## config.mk

```make
export PLATFORM = asap7
export DESIGN_NAME = vram_arbiter
export DESIGN_NICKNAME = d
export VERILOG_FILES = /design/src/rtl/vram_arbiter.sv
export SDC_FILE = /design/constraint.sdc
export NUM_CORES = 1
export LEC_CHECK = 0
export ABC_AREA = 1
export BUFFER_PORTS_ARGS = -buffer_cell BUFx2_ASAP7_75t_R
export CAP_MARGIN = 20
export CORE_MARGIN = 0.5
export CORE_UTILIZATION = 45
export CORNER = BC
export DETAILED_ROUTE_END_ITERATION = 8
export PLACE_DENSITY_LB_ADDON = 0.2
export SLEW_MARGIN = 20
export SYNTH_ARGS = -nofsm -noshare
export SYNTH_HDL_FRONTEND = slang
export SYNTH_SLANG_ARGS = --single-unit
```

## constraint.sdc

```tcl
# times in ps, capacitances in fF
create_clock -name vgaclk -period 791 [get_ports vgaclk]
set_input_delay 118.65 -clock vgaclk [delete_from_list [all_inputs] [get_ports vgaclk]]
set_output_delay 118.65 -clock vgaclk [all_outputs]
set_load 5 [all_outputs]
```

## src/rtl/vram_arbiter.sv

```systemverilog
// Video RAM arbiter: display fetches own every fourth beam slot, CPU writes drain a small FIFO in the remaining slots.
// Optional rejected-request counter enabled with `define VRAM_OVF_CNT_EN.
module vram_arbiter #(
  parameter int ADDR_W         = 16,
  parameter int DATA_W         = 8,
  parameter int WORDS_PER_LINE = 160,
  parameter int FIFO_DEPTH     = 4
) (
  input  logic              vgaclk,
  input  logic              reset,
  input  logic [9:0]        hcnt,
  input  logic [9:0]        vcnt,
  input  logic              blank_b,
  input  logic              cpu_req,
  input  logic [ADDR_W-1:0] cpu_addr,
  input  logic [DATA_W-1:0] cpu_wdata,
  output logic              cpu_ack,
  output logic              cpu_full,
  output logic [ADDR_W-1:0] mem_addr,
  output logic [DATA_W-1:0] mem_wdata,
  output logic              mem_we,
  input  logic [DATA_W-1:0] mem_rdata,
  output logic [DATA_W-1:0] pix_data,
  output logic              pix_valid,
  output logic [15:0]       ovf_cnt
);
  localparam int PTR_W = $clog2(FIFO_DEPTH);

  typedef enum logic [1:0] {IDLE, FETCH, WRITE} state_t;
  typedef struct packed {
    logic [ADDR_W-1:0] addr;
    logic [DATA_W-1:0] data;
  } wr_req_t;

  state_t            state, next_state;
  wr_req_t           fifo [FIFO_DEPTH];
  wr_req_t           head;
  logic [PTR_W-1:0]  wptr, rptr;
  logic [PTR_W:0]    count, count_nxt;
  logic              fetch_slot, push, pop;
  logic [ADDR_W-1:0] fetch_addr;
  logic [1:0]        vld_pipe;

  assign fetch_slot = blank_b && (hcnt[1:0] == 2'b00);
  // Line base plus word column, formed at 32 bits before truncation.
  assign fetch_addr = ADDR_W'(32'(vcnt) * 32'(WORDS_PER_LINE) + 32'(hcnt[9:2]));
  assign cpu_ack    = cpu_req && !cpu_full;
  assign push       = cpu_ack;
  assign pop        = (next_state == WRITE);
  assign head       = fifo[rptr];

  always_comb begin
    next_state = IDLE;
    if (fetch_slot)        next_state = FETCH;
    else if (count != '0)  next_state = WRITE;
  end

  always_ff @(posedge vgaclk or posedge reset)
    if (reset) state <= IDLE;
    else       state <= next_state;

  always_comb begin
    count_nxt = count;
    case ({push, pop})
      2'b10:   count_nxt = count + 1'b1;
      2'b01:   count_nxt = count - 1'b1;
      default: count_nxt = count;
    endcase
  end

  always_ff @(posedge vgaclk)
    if (push) fifo[wptr] <= '{addr: cpu_addr, data: cpu_wdata};

  always_ff @(posedge vgaclk or posedge reset)
    if (reset) begin
      wptr     <= '0;
      rptr     <= '0;
      count    <= '0;
      cpu_full <= 1'b0;
    end else begin
      if (push) wptr <= wptr + 1'b1;
      if (pop)  rptr <= rptr + 1'b1;
      count    <= count_nxt;
      cpu_full <= (count_nxt == (PTR_W+1)'(FIFO_DEPTH));
    end

  // RAM port is registered on the slot decision; IDLE holds address/data.
  always_ff @(posedge vgaclk or posedge reset)
    if (reset) begin
      mem_we    <= 1'b0;
      mem_addr  <= '0;
      mem_wdata <= '0;
    end else begin
      case (next_state)
        FETCH: begin
          mem_we   <= 1'b0;
          mem_addr <= fetch_addr;
        end
        WRITE: begin
          mem_we    <= 1'b1;
          mem_addr  <= head.addr;
          mem_wdata <= head.data;
        end
        default: mem_we <= 1'b0;
      endcase
    end

  // vld_pipe[0]: RAM read data arrives this cycle; vld_pipe[1]: pixel word loaded.
  always_ff @(posedge vgaclk or posedge reset)
    if (reset) begin
      vld_pipe <= '0;
      pix_data <= '0;
    end else begin
      vld_pipe <= {vld_pipe[0], state == FETCH};
      if (vld_pipe[0]) pix_data <= mem_rdata;
    end

  assign pix_valid = vld_pipe[1];

`ifdef VRAM_OVF_CNT_EN
  logic [15:0] ovf_q;
  always_ff @(posedge vgaclk or posedge reset)
    if (reset)                                       ovf_q <= '0;
    else if (cpu_req && !cpu_ack && ovf_q != 16'hFFFF) ovf_q <= ovf_q + 16'd1;
  assign ovf_cnt = ovf_q;
`else
  assign ovf_cnt = 16'd0;
`endif

endmodule

```

* Yosys cells after proc, flatten, opt, wreduce, memory -nomap -nowiden
Memory sizes are Yosys's and may differ from the RTL's.
Index checks and enable logic that the tools add are counted.
** Storage, ports and cells
- RAM bits :: 96
- Output and inout port bits :: 52
- Bits of input ports :: 56
- Bits in registers :: 45
- Word-level logic and storage cells :: 36
- Memories kept :: 1
** Memory list
- fifo :: words 4, bits a word 24, rd ports 1, clocked after Yosys merged registers in 0, write ports 1, RTL line 36 : wr_req_t fifo [FIFO_DEPTH];
** Operators by class
- Reductions and logical operators :: 6
- $mul :: 1
- Equal/unequal tests :: 6
- Multiplexer cells :: 7
- $add $sub $neg :: 5
** Operator list (count)
- $pmux W16 S2 :: 1
- $add A16 B8 Y16 :: 1
- $mul A10 B3 Y11 const B :: 1
- $eq A2 B1 Y1 const B :: 3
- $pmux W3 S2 :: 1
- $add A2 B1 Y2 const B :: 2
- $eq A2 B2 Y1 const B :: 2
- $mux W2 :: 2
- $add A3 B1 Y3 const B :: 1
- $eq A3 B3 Y1 const B :: 1
- $mux W1 :: 3
- $reduce_bool A3 Y1 :: 1
- $sub A3 B1 Y3 const B :: 1
- $logic_and A1 B1 Y1 :: 2
- $logic_not A2 Y1 :: 1
- $reduce_bool A2 Y1 :: 1
- $logic_not A1 Y1 :: 1

* Depth between registers and ports, before layout
Gate-level depths: netlist (run 1).
- Depth in word-level cells :: 7
- Depth in mapped cells :: 16
- Depth with buffers taken out :: 15

* Least setup slack after synthesis (run 1)
OpenSTA, ideal clock, no wires.
- Path type :: input port to flip-flop
- Start :: input port vcnt[5]
- End :: register mem_addr[15]
- Stages :: 13
- Setup time :: 14.9 ps
- Path buffers :: 1
- Path slack :: 422.2 ps
- Required time :: 776.1 ps
- Arrival :: 353.9 ps
- Cell sequence :: BUFx6f XOR2x1 NAND2x2 NAND2x2 INVx1 OAI21x1 AOI21x1 FAx1 NAND3x2 NOR2x2 AOI21x1 NAND2x1 AOI21x1
** On the way
- Longest elaborated chain between the ends :: 3
** RTL lines
- start: declaration :: RTL line 12 : input logic [9:0] vcnt,
- $mul A10 B3 Y11 :: RTL line 46 : assign fetch_addr = ADDR_W'(32'(vcnt) * 32'(WORDS_PER_LINE) + 32'(hcnt[9:2]));
- $add A16 B8 Y16 :: RTL line 46
- $pmux W16 S2 :: RTL line 94 : case (next_state)
- end signal: assignment :: RTL line 97 : mem_addr <= fetch_addr;
- end signal: assignment :: RTL line 101 : mem_addr <= head.addr;
- end: declaration :: RTL line 19 : output logic [ADDR_W-1:0] mem_addr,
Every way passes these cells.
A chain may end at the register's enable or synchronous reset.

* Worst setup path after layout (run 1)
- Start :: register rptr[1]
- End :: register mem_addr[15]
** On the way
- Longest elaborated chain between the ends :: 2
** RTL lines
- start: declaration :: RTL line 38 : logic [PTR_W-1:0] wptr, rptr;
- start signal: assignment :: RTL line 82 : if (pop) rptr <= rptr + 1'b1;
- $mem_v2 Z4 W24
- $pmux W16 S2 :: RTL line 94
Every way passes these cells.

==> results of run 1 <==
worst paths after layout:
| kind | to | slack (ps) | depth (start not counted) |
|---|---|---|---|
| worst max-delay path | mem_addr[15]$_DFFE_PP0P_ | 445 | 7 |
| worst min-delay path | vld_pipe[0]$_DFF_PP0_ | 39 | 2 |
| worst max register to register | mem_addr[15]$_DFFE_PP0P_ | 445 | 7 |
| worst min register to register | vld_pipe[0]$_DFF_PP0_ | 39 | 2 |
| max in group asynchronous | wptr[1]$_DFFE_PP0P_ | 633 | 3 |
| min in group asynchronous | pix_data[7]$_DFFE_PP0P_ | 79 | 2 |
worst register-to-register path, stage by stage (launching register included):
cell	delay, ps
DFFASRHQNx1	112
INVx1	85
BUFx3	53
AO21x1	24
AO21x1	16
AO21x1	17
AND2x2	17
AOI21x1	8
cell usage after synthesis, drive strengths merged:
cell type,count
FA,5
AND3,13
DFFASRHQN,44
AO221,10
NOR2,72
INV,118
AND2,18
XOR2,21
AOI22,2
BUF,62
NOR3,1
TIEHI,1
AOI21,15
XNOR2,5
TIELO,1
OAI21,13
OAI22,7
DFFHQN,96
AO21,111
OR3,1
NAND2,88
AOI211,2
NAND3,3
OA211,1
OA21,94
layout make-up:
class,count,share of cell area (%)
Tap cell,112,2.78
Inverter,118,4.45
Clock buffer,24,3.83
Clock inverter,8,0.571
Tie cell,60,2.24
Multi-Input combinational cell,482,41.8
Timing Repair Buffer,99,6.25
Sequential cell,140,38.1
metal layers:
metal  track usage [%]  up-vias  wire length (µm)
M2                21.3     3642               784
M3                17.3      269               871
M1                   -     2697                 -
M5                2.12        0                42
M7                   0        -                 0
M6                   0        0                 0
M4                2.60       86               131
state kept, by name (all words and copies together) (netlist names):
name / count
fifo: 96
mem_addr: 16
mem_wdata: 8
pix_data: 8
count: 3
rptr: 2
vld_pipe: 2
wptr: 2
cpu_full: 1
mem_we: 1
state: 1
power groups by stage:
| stage | clock (mW) | sequential (mW) | combinational (mW) |
|---|---|---|---|
| floorplan | 0 | 0.569 | 0.670 |
| global route | 0.282 | 0.586 | 0.784 |
| detailed placement | 0 | 0.587 | 0.748 |
| global placement | 0 | 0.587 | 0.745 |
| CTS | 0.274 | 0.579 | 0.751 |
| finish | 0.271 | 0.579 | 0.747 |
metrics by stage:
step	instances	power, mW	hold WS, ps	setup slack [ps]
final	1043	1.60	38.8	445
after global routing	1043	1.65	40.0	431
after CTS	1043	1.60	38.9	443
after detailed placement	1011	1.34	38.7	390
after global placement	1011	1.33	38.2	393
after floorplan	862	1.24	35.7	422
logic make-up after synthesis:
| logic type | count (synthesis) | synth area share (%) |
|---|---|---|
| AOI/OAI and AO/OA | 255 | 24.9 |
| and+or+nand+nor | 196 | 17.4 |
| buffers and inverters | 180 | 9.57 |
| DFF | 140 | 43.0 |
| xor gates and xnor gates | 26 | 4.07 |
| adders and majority gates | 5 | 0.983 |
| other | 2 | 0.0843 |
==> flow_metrics.tcl, run 1 <==
set metrics [dict create \
    status "finished clean" \
    hp-start "mem_we$_DFF_PP0_" \
    multi_input_area_um2 49.1 \
    wl_um 1830 \
    hold_buffers 0 \
    drive_gt1_share_pct 29.6 \
    synthCells 804 \
    clock_skew_ps 3.63 \
    rsz0062_at_grt "false" \
    ys_warn_count 1 \
    finalSetupTns_ps 0 \
    grt_pass1_wl_um 2990 \
    hold_class "flip-flop to flip-flop" \
    cts_resized 0 \
    vdd_drop_max_mv 2.98 \
    cpLargestDelayFamily "buffers and inverters" \
    slew_headroom_pct 38.1 \
    seqPwrFrac_pct 36.2 \
    first_pass_iters 2 \
    finalCriticalPeriod_ps 346 \
    ys_ff_latch 140 \
    wl_per_cell_um 1.75 \
    cts_sinks 140 \
    fmax_mhz 2890 \
    power_density_nw_per_um2 13600 \
    place_congestion 0.543 \
    worstSkewPairLatency_ps 62 \
    path_cells "INVx1 > BUFx3 > AO21x1 > AO21x1 > AO21x1 > AND2x2 > AOI21x1" \
    overflow 0 \
    h-tree-depth 4 \
    cts_buffers 17 \
    p_leak_nw 63.3 \
    antenna_cells 0 \
    core_region_area_um2 229 \
    root_buffer "BUFx4" \
    worstMarginPinSlew_ps 198 \
    grt_max_degree 49 \
    pwr-share-comb_pct 46.8 \
    synth.top_cell.area_share_pct 27.0 \
    ioPinCount 108 \
    regArea_um2 44.7 \
    synth.avg_cell_area_um2 0.129 \
    ys_types 33 \
    cts_tree "done" \
    critPathRequiredTime_ps 837 \
    cp-startpoint "rptr[1]$_DFFE_PP0P_" \
    post-route-drc-count 0 \
    place_hpwl_um 1230 \
    crit_arrival_ps 392 \
    cts.path.max_buffers 2 \
    die_area_um2 262 \
    die_h_um 16.2 \
    p_int_mw 1.03 \
    p_sw_share_pct 35.7 \
    postRouteAntennaNets 0 \
    fillCellCount 1313 \
    final_cell_mix "INVx1 (116), AO21x1 (111), DFFHQNx1 (96)" \
    crit_buf_inv 2 \
    maxSlewViolCount 0 \
    row_count 56 \
    synthTopCellsByArea "DFFHQNx1 (27%), DFFASRHQNx1 (16%), AO21x1 (9.4%)" \
    crit_top_cell "AO21x1" \
    utilization_pct 51.3 \
    finalSetupViolCount 0 \
    clkPwrFrac_pct 17.0 \
    final_area_um2 117 \
    num_vias 6694 \
    place_area_um2 112 \
    yosysSeqAreaShare_pct 43.0 \
    dieWidth_um 16.2 \
    crit_slowest_cell "DFFASRHQNx1" \
    cp-start-kind "flip-flop" \
    hold_viol 0 \
    drt_iter0_drc 154 \
    max_cap_viol_count 0 \
    clk_pin_slew_worst_paths_ps 11 \
    synth_area_um2 104 \
    start_util_pct 45.4 \
    endpoint_kind "flip-flop" \
    cts_setup_buffers 0 \
    r2r_start "rptr[1]$_DFFE_PP0P_" \
    grt_usage_pct 8.83 \
    critPathMaxFanout 29 \
    synth_area_leader_cell "DFFHQNx1" \
    critPathKind "flip-flop to flip-flop" \
    switching_power_mw 0.570 \
    fin_nets 979 \
    port_buffers 91 \
    final.period_utilization_pct 43.7 \
    via_per_inst 6.42 \
    slowest_delay_ps 112 \
    synthToLayoutAreaGrowth_pct 13.1 \
    grt_pass1_vias 6288 \
    final_common_cell "INVx1" \
]
(Power assumes the default switching activity.)
==> run 2, diff against run 1 <==
--- a/config.mk
+++ b/config.mk
@@ -5,7 +5,7 @@
 export SDC_FILE = /design/constraint.sdc
 export NUM_CORES = 1
 export LEC_CHECK = 0
-export ABC_AREA = 1
+export ABC_AREA = 0
 export BUFFER_PORTS_ARGS = -buffer_cell BUFx2_ASAP7_75t_R
 export CAP_MARGIN = 20
 export CORE_MARGIN = 0.5
==> constraint.sdc (replaced) <==
# times in ps, capacitances in fF
create_clock -name vgaclk -period 295 [get_ports vgaclk]
set_input_delay 44.25 -clock vgaclk [delete_from_list [all_inputs] [get_ports vgaclk]]
set_output_delay 44.25 -clock vgaclk [all_outputs]
set_load 5 [all_outputs]
==> run 2 against run 1 <==
Compared with the run above:
- global-route usage up 0.12 points
- critical endpoint unchanged
- setup slack worse by 400 ps
- largest power group unchanged
- final area up 5.3%
- sequential power rose to 2.8 times the previous value
- non-clock buffer count up 76
==> flow_metrics.tcl, run 2 <==
set metrics [dict create \
    synthToLayoutAreaGrowth_pct 19.3 \
    hold_viol 0 \
    root_buffer "BUFx4" \
    grt_usage_pct 8.95 \
    hold_slack_ps 5.52 \
    synthCells 800 \
    ys_ff_latch 140 \
    top_regs "fifo x96, mem_addr x16" \
    synth_area_leader_cell "DFFHQNx1" \
    port_buffers 91 \
    place_hpwl_um 1280 \
    wl_m2_um 778 \
    rr_worst_depth 9 \
    p_sw_share_pct 34.5 \
    seqPwrFrac_pct 35.9 \
    cts_sinks 140 \
    pwr-share-comb_pct 47.1 \
    cts_resized 0 \
    finalSetupViolCount 0 \
    ys_warn_count 1 \
    worstMarginPinSlew_ps 106 \
    hold_class "primary input to flip-flop" \
    start_util_pct 45.3 \
    endpoint_kind "flip-flop" \
    fmax_mhz 3920 \
    dieWidth_um 16.2 \
    synth.top_cell.area_share_pct 27.0 \
    drive_gt1_share_pct 32.6 \
    finalCriticalPeriod_ps 255 \
    cp-start-kind "primary input" \
    overflow 0 \
    cts.path.max_buffers 2 \
    p_leak_nw 70.5 \
    cts_tree "done" \
    yosysSeqAreaShare_pct 43.1 \
    grt_pass1_vias 6611 \
    cts_setup_buffers 0 \
    clock_skew_ps 3.60 \
    vdd_drop_max_mv 7.22 \
    final_cell_mix "BUFx2 (129), AO21x1 (123), NOR2x1 (103)" \
    worstSkewPairLatency_ps 62 \
    synthFlopType "DFFHQNx1" \
    cts_buffers 17 \
    final.period_utilization_pct 86.4 \
    ys_types 37 \
    wl_um 1870 \
    h-tree-depth 4 \
    rsz0062_at_grt "false" \
    fin_nets 1047 \
    post-route-drc-count 0 \
    first_pass_iters 4 \
    clkPwrFrac_pct 17.0 \
    power_density_nw_per_um2 36000 \
    ioPinCount 108 \
    drt_iter0_drc 153 \
    place_congestion 0.548 \
    fin_ws_ps 40.2 \
    largest_register_ffs 96 \
    grt_max_degree 50 \
    max_cap_viol_count 0 \
    grt_pass1_wl_um 3070 \
    utilization_pct 54.1 \
    wl_m4_um 136 \
    wl_per_cell_um 1.68 \
    die_area_um2 262 \
    synth.avg_cell_area_um2 0.130 \
    synthTopCellsByArea "DFFHQNx1 (27%), DFFASRHQNx1 (16%), AO21x1 (10%)" \
    num_vias 7032 \
    maxSlewViolCount 0 \
    synth_area_um2 104 \
    postRouteAntennaNets 0 \
    synth_most_common_cell "AO21x1" \
    holdPathStages 3 \
    crit_arrival_ps 297 \
    core_region_area_um2 229 \
    largest_register "fifo" \
    status "finished clean" \
    netlist_top_cells_count "AO21x1 (123), NOR2x1 (103), INVx1 (100)" \
    synthArstFlopShare_pct 31.4 \
    slew_headroom_pct 66.9 \
    wl_m3_um 901 \
    via_per_inst 6.33 \
    clk_pin_slew_worst_paths_ps 12 \
    critPathKind "primary input to flip-flop" \
    final_common_cell "BUFx2" \
    critPathMaxFanout 6 \
    row_count 56 \
    antenna_cells 0 \
    die_h_um 16.2 \
    hold_buffers 36 \
    switching_power_mw 1.53 \
    critPathRequiredTime_ps 337 \
    pre_cts_ws_ps -16.5 \
    p_int_mw 2.91 \
]
==> run 2: cell types whose count changed after synthesis, moves of 12 or more <==
cell / change
NOR2x1: +33
AO21x1: +12
NAND2x1: -28
OA211x2: +50
OA21x2: -88
XNOR2x2: +14
INVx1: -16
OR3x1: +28
==> run 2: metal layers <==
metal / up-vias / share of wire, % / GRT usage (%)
M7: - / 0 / 0
M6: 0 / 0 / 0
M5: 0 / 2.8 / 2.46
M4: 82 / 7.3 / 2.38
M3: 319 / 48 / 17.8
M2: 3731 / 42 / 21.2
M1: 2900 / - / -
==> run 2: path summary, 6_finish.rpt <==
check	slack, ps	from	to
max reg2reg	55	count[2]$_DFF_PP0_	cpu_full$_DFF_PP0_
min	6	mem_rdata[3]	pix_data[3]$_DFFE_PP0P_
min in group asynchronous	13	reset	mem_addr[0]$_DFFE_PP0P_
max	40	vcnt[4]	mem_addr[15]$_DFFE_PP0P_
max in group asynchronous	252	reset	rptr[0]$_DFFE_PP0P_
min reg2reg	35	state[0]$_DFF_PP0_	vld_pipe[0]$_DFF_PP0_
==> run 2: power groups by stage <==
stage | Combinational (mW) | Clock [mW] | Sequential (mW)
final | 2.09 | 0.758 | 1.60
after global routing | 2.19 | 0.791 | 1.61
after CTS | 2.10 | 0.767 | 1.60
after detailed placement | 2.09 | 0 | 1.62
after global placement | 2.07 | 0 | 1.62
after floorplan | 1.83 | 0 | 1.60
==> run 2: kinds of logic after synthesis <==
family	count (synthesis)	share of synthesized area [%]
compound gates	208	20.7
xor+xnor	30	4.70
fa+ha+maj	5	0.985
buf+inv	167	9.21
flops	140	43.1
other cells	2	0.0844
simple gates	248	21.2
==> run 2: final cells by class <==
class	count	area [µm²]
inverters	101	4.43
clock buffers	24	4.81
well taps	112	3.27
clock inverters	8	0.612
fillers	1270	105
tie cells	60	2.62
repair buffers	175	13.8
multi-input cells	491	49.4
flip-flops and latches	140	44.7
==> run 2: worst max-delay path, stage by stage <==
cell and delay (ps):
BUFx2 18, AOI21x1 9, OR4x1 33, AO32x1 28, AND3x2 17, FAx1 17, XNOR2x2 29, XNOR2x2 21
XNOR2x2 22, NAND2x1 6, OR3x1 24, AND4x1 16, AOI211x1 10
==> run 2: through the flow <==
stage | TNS, ps | total power, mW | instance area [µm²] | instances
global placement | -46.7 | 3.69 | 115 | 1042
global route | 0 | 4.60 | 124 | 1111
floorplan | -17.0 | 3.43 | 106 | 858
detailed placement | -50.0 | 3.70 | 115 | 1042
CTS | 0 | 4.47 | 124 | 1110
finish | 0 | 4.45 | 124 | 1111
==> run 3, diff against run 2 <==
--- a/config.mk
+++ b/config.mk
@@ -5,7 +5,7 @@
 export SDC_FILE = /design/constraint.sdc
 export NUM_CORES = 1
 export LEC_CHECK = 0
-export ABC_AREA = 0
+export ABC_AREA = 1
 export BUFFER_PORTS_ARGS = -buffer_cell BUFx2_ASAP7_75t_R
 export CAP_MARGIN = 20
 export CORE_MARGIN = 0.5
==> run 3 against run 2 <==
Compared with the run above:
- sequential power decreased by 5%
- first-iteration DRC count shrank 39%
- sequential share of layout area rose by 0.59 points
- cell count fell by 1.9%
- register-to-register slack better by 23 ps
- largest power group unchanged
- via count down 1.6%
- die area up 0.15%
- hold slack worse by 3.2 ps
- clock-buffer cell count unchanged
- routed wire length decreased by 2.2%
==> flow_metrics.tcl, run 3 (synthesis results as in run 1) <==
set metrics [dict create \
    core_region_area_um2 229 \
    die_h_um 16.2 \
    max_cap_viol_count 0 \
    slowest_delay_ps 73 \
    finalCriticalPeriod_ps 259 \
    rsz0062_at_grt "false" \
    port_buffers 91 \
    grt_max_degree 49 \
    hold_viol 0 \
    wl_m4_um 124 \
    maxSlewViolCount 0 \
    drive_gt1_share_pct 33.0 \
    final_area_um2 122 \
    instances_no_fill 1090 \
    final.period_utilization_pct 87.9 \
    crit_arrival_ps 302 \
    vdd_drop_max_mv 8.09 \
    status "finished clean" \
    synthToLayoutAreaGrowth_pct 17.2 \
    wl_m3_um 849 \
    crit_slowest_cell "FAx1" \
    finalSetupViolCount 0 \
    cts_resized 0 \
    antenna_cells 0 \
    final_common_cell "BUFx2" \
    h-tree-depth 4 \
    p_leak_nw 66.8 \
    grt_usage_pct 8.85 \
    endpoint_kind "flip-flop" \
    final_cell_mix "BUFx2 (123), INVx1 (116), AO21x1 (111)" \
    power_density_nw_per_um2 35600 \
    row_count 56 \
    critPathRequiredTime_ps 338 \
    cpLargestDelayFamily "simple AND/OR/NAND/NOR gates" \
    grt_pass1_vias 6431 \
    critPathKind "primary input to flip-flop" \
    cts_sinks 140 \
    first_pass_iters 4 \
    fillCellCount 1310 \
    clk_pin_slew_worst_paths_ps 12 \
    place_inst 1027 \
    overflow 0 \
    crit_buf_inv 2 \
    cts_tree "done" \
    start_util_pct 45.4 \
    root_buffer "BUFx4" \
    cp-startpoint "vcnt[4]" \
    postRouteAntennaNets 0 \
    fin_nets 1026 \
    worstMarginPinSlew_ps 126 \
    timing.rr.end "cpu_full$_DFF_PP0_" \
    slew_headroom_pct 60.6 \
    drt_iter0_drc 93 \
    ioPinCount 108 \
    die_area_um2 262 \
    wl_m2_um 811 \
    num_vias 6920 \
    hold_class "primary input to flip-flop" \
    critPathMaxFanout 5 \
    post-route-drc-count 0 \
    path_cells "BUFx2 > AND2x2 > INVx1 > NAND2x1 > NAND2x1 > OAI21x1 > AOI21x1 > FAx1 > NAND3x2 > NOR2x2 > AOI21x1 > NAND2x1 > AOI21x1" \
    dieWidth_um 16.2 \
    wl_per_cell_um 1.68 \
    clock_skew_ps 3.58 \
    cp-start-kind "primary input" \
    cts_setup_buffers 0 \
    top_regs "fifo x96, mem_addr x16" \
    critical_path_cell_count 13 \
    largest_register "fifo" \
    largest_register_ffs 96 \
    place_congestion 0.535 \
    r2r_slack_ps 78 \
    r2r_start "count[0]$_DFF_PP0_" \
    wl_um 1830 \
    finalSetupTns_ps 0 \
    hp-start "cpu_addr[15]" \
    place_hpwl_um 1220 \
    place_area_um2 114 \
    via_per_inst 6.35 \
    cts.path.max_buffers 2 \
    rr_worst_depth 9 \
    fmax_mhz 3860 \
    grt_pass1_wl_um 3000 \
    worstSkewPairLatency_ps 62 \
    endpoint "mem_addr[15]$_DFFE_PP0P_" \
    cts_buffers 17 \
]
-- run 3: metal layers --
| layer | track usage (%) | part of all wire, % | vias up |
|---|---|---|---|
| M6 | 0 | 0 | 0 |
| M1 | - | - | 2788 |
| M4 | 2.35 | 6.8 | 75 |
| M3 | 16.9 | 46 | 304 |
| M7 | 0 | 0 | - |
| M5 | 2.40 | 2.5 | 0 |
| M2 | 21.9 | 44 | 3753 |
-- run 3: power by group --
group	total [mW]	switching, mW	internal (mW)
logic	2.06	1.04	1.02
registers	1.52	0.206	1.32
clock network	0.747	0.295	0.452
total	4.33	1.54	2.79
-- run 3: layout make-up --
| class | count | area, µm² | area share, % |
|---|---|---|---|
| timing repair buffer | 146 | 11.4 | 9.37 |
| sequential | 140 | 44.7 | 36.7 |
| clock buffer | 24 | 4.69 | 3.86 |
| multi-input combinational | 482 | 49.1 | 40.4 |
| clock inverter | 8 | 0.642 | 0.527 |
| tap | 112 | 3.27 | 2.69 |
| inverter | 118 | 5.22 | 4.29 |
| tie | 60 | 2.62 | 2.16 |
-- run 3: worst min path at each step --
stage	end	cells after the start
floorplan	vld_pipe[0]$_DFF_PP0_	1
global placement	vld_pipe[0]$_DFF_PP0_	1
CTS	fifo[3][4]$_DFFE_PP_	2
finish	fifo[3][23]$_DFFE_PP_	2
detailed placement	vld_pipe[0]$_DFF_PP0_	1
global route	fifo[3][23]$_DFFE_PP_	2
-- run 3: per-stage QoR --
stage               setup WS (ps)  util [%]  hold WS (ps)  total power [mW]
CTS                          38.7      53.0        0.0504              4.35
floorplan                   0.596         -          35.7              3.32
detailed placement          -20.5      49.9          35.7              3.60
global route                 27.0      53.2        0.0210              4.48
finish                       35.7      53.2          2.37              4.33
global placement            -19.0      49.9          35.6              3.59
-- run 3: repair_timing --
| item | CTS | global route |
|---|---|---|
| hold buffers | 26 | 5 |
| endpoints found under the setup margin | 0 | 0 |
| hold endpoints to repair | 35 | 15 |
-- run 3: worst reg2reg max path: stages, from the launching register on --
cell and delay (ps):
DFFASRHQNx1 49, AND3x1 24, NOR2x1 14, INVx1 12, NOR2x1 13, FAx1 22, AO21x1 16, OA21x2 16
XNOR2x2 22, AND3x1 18
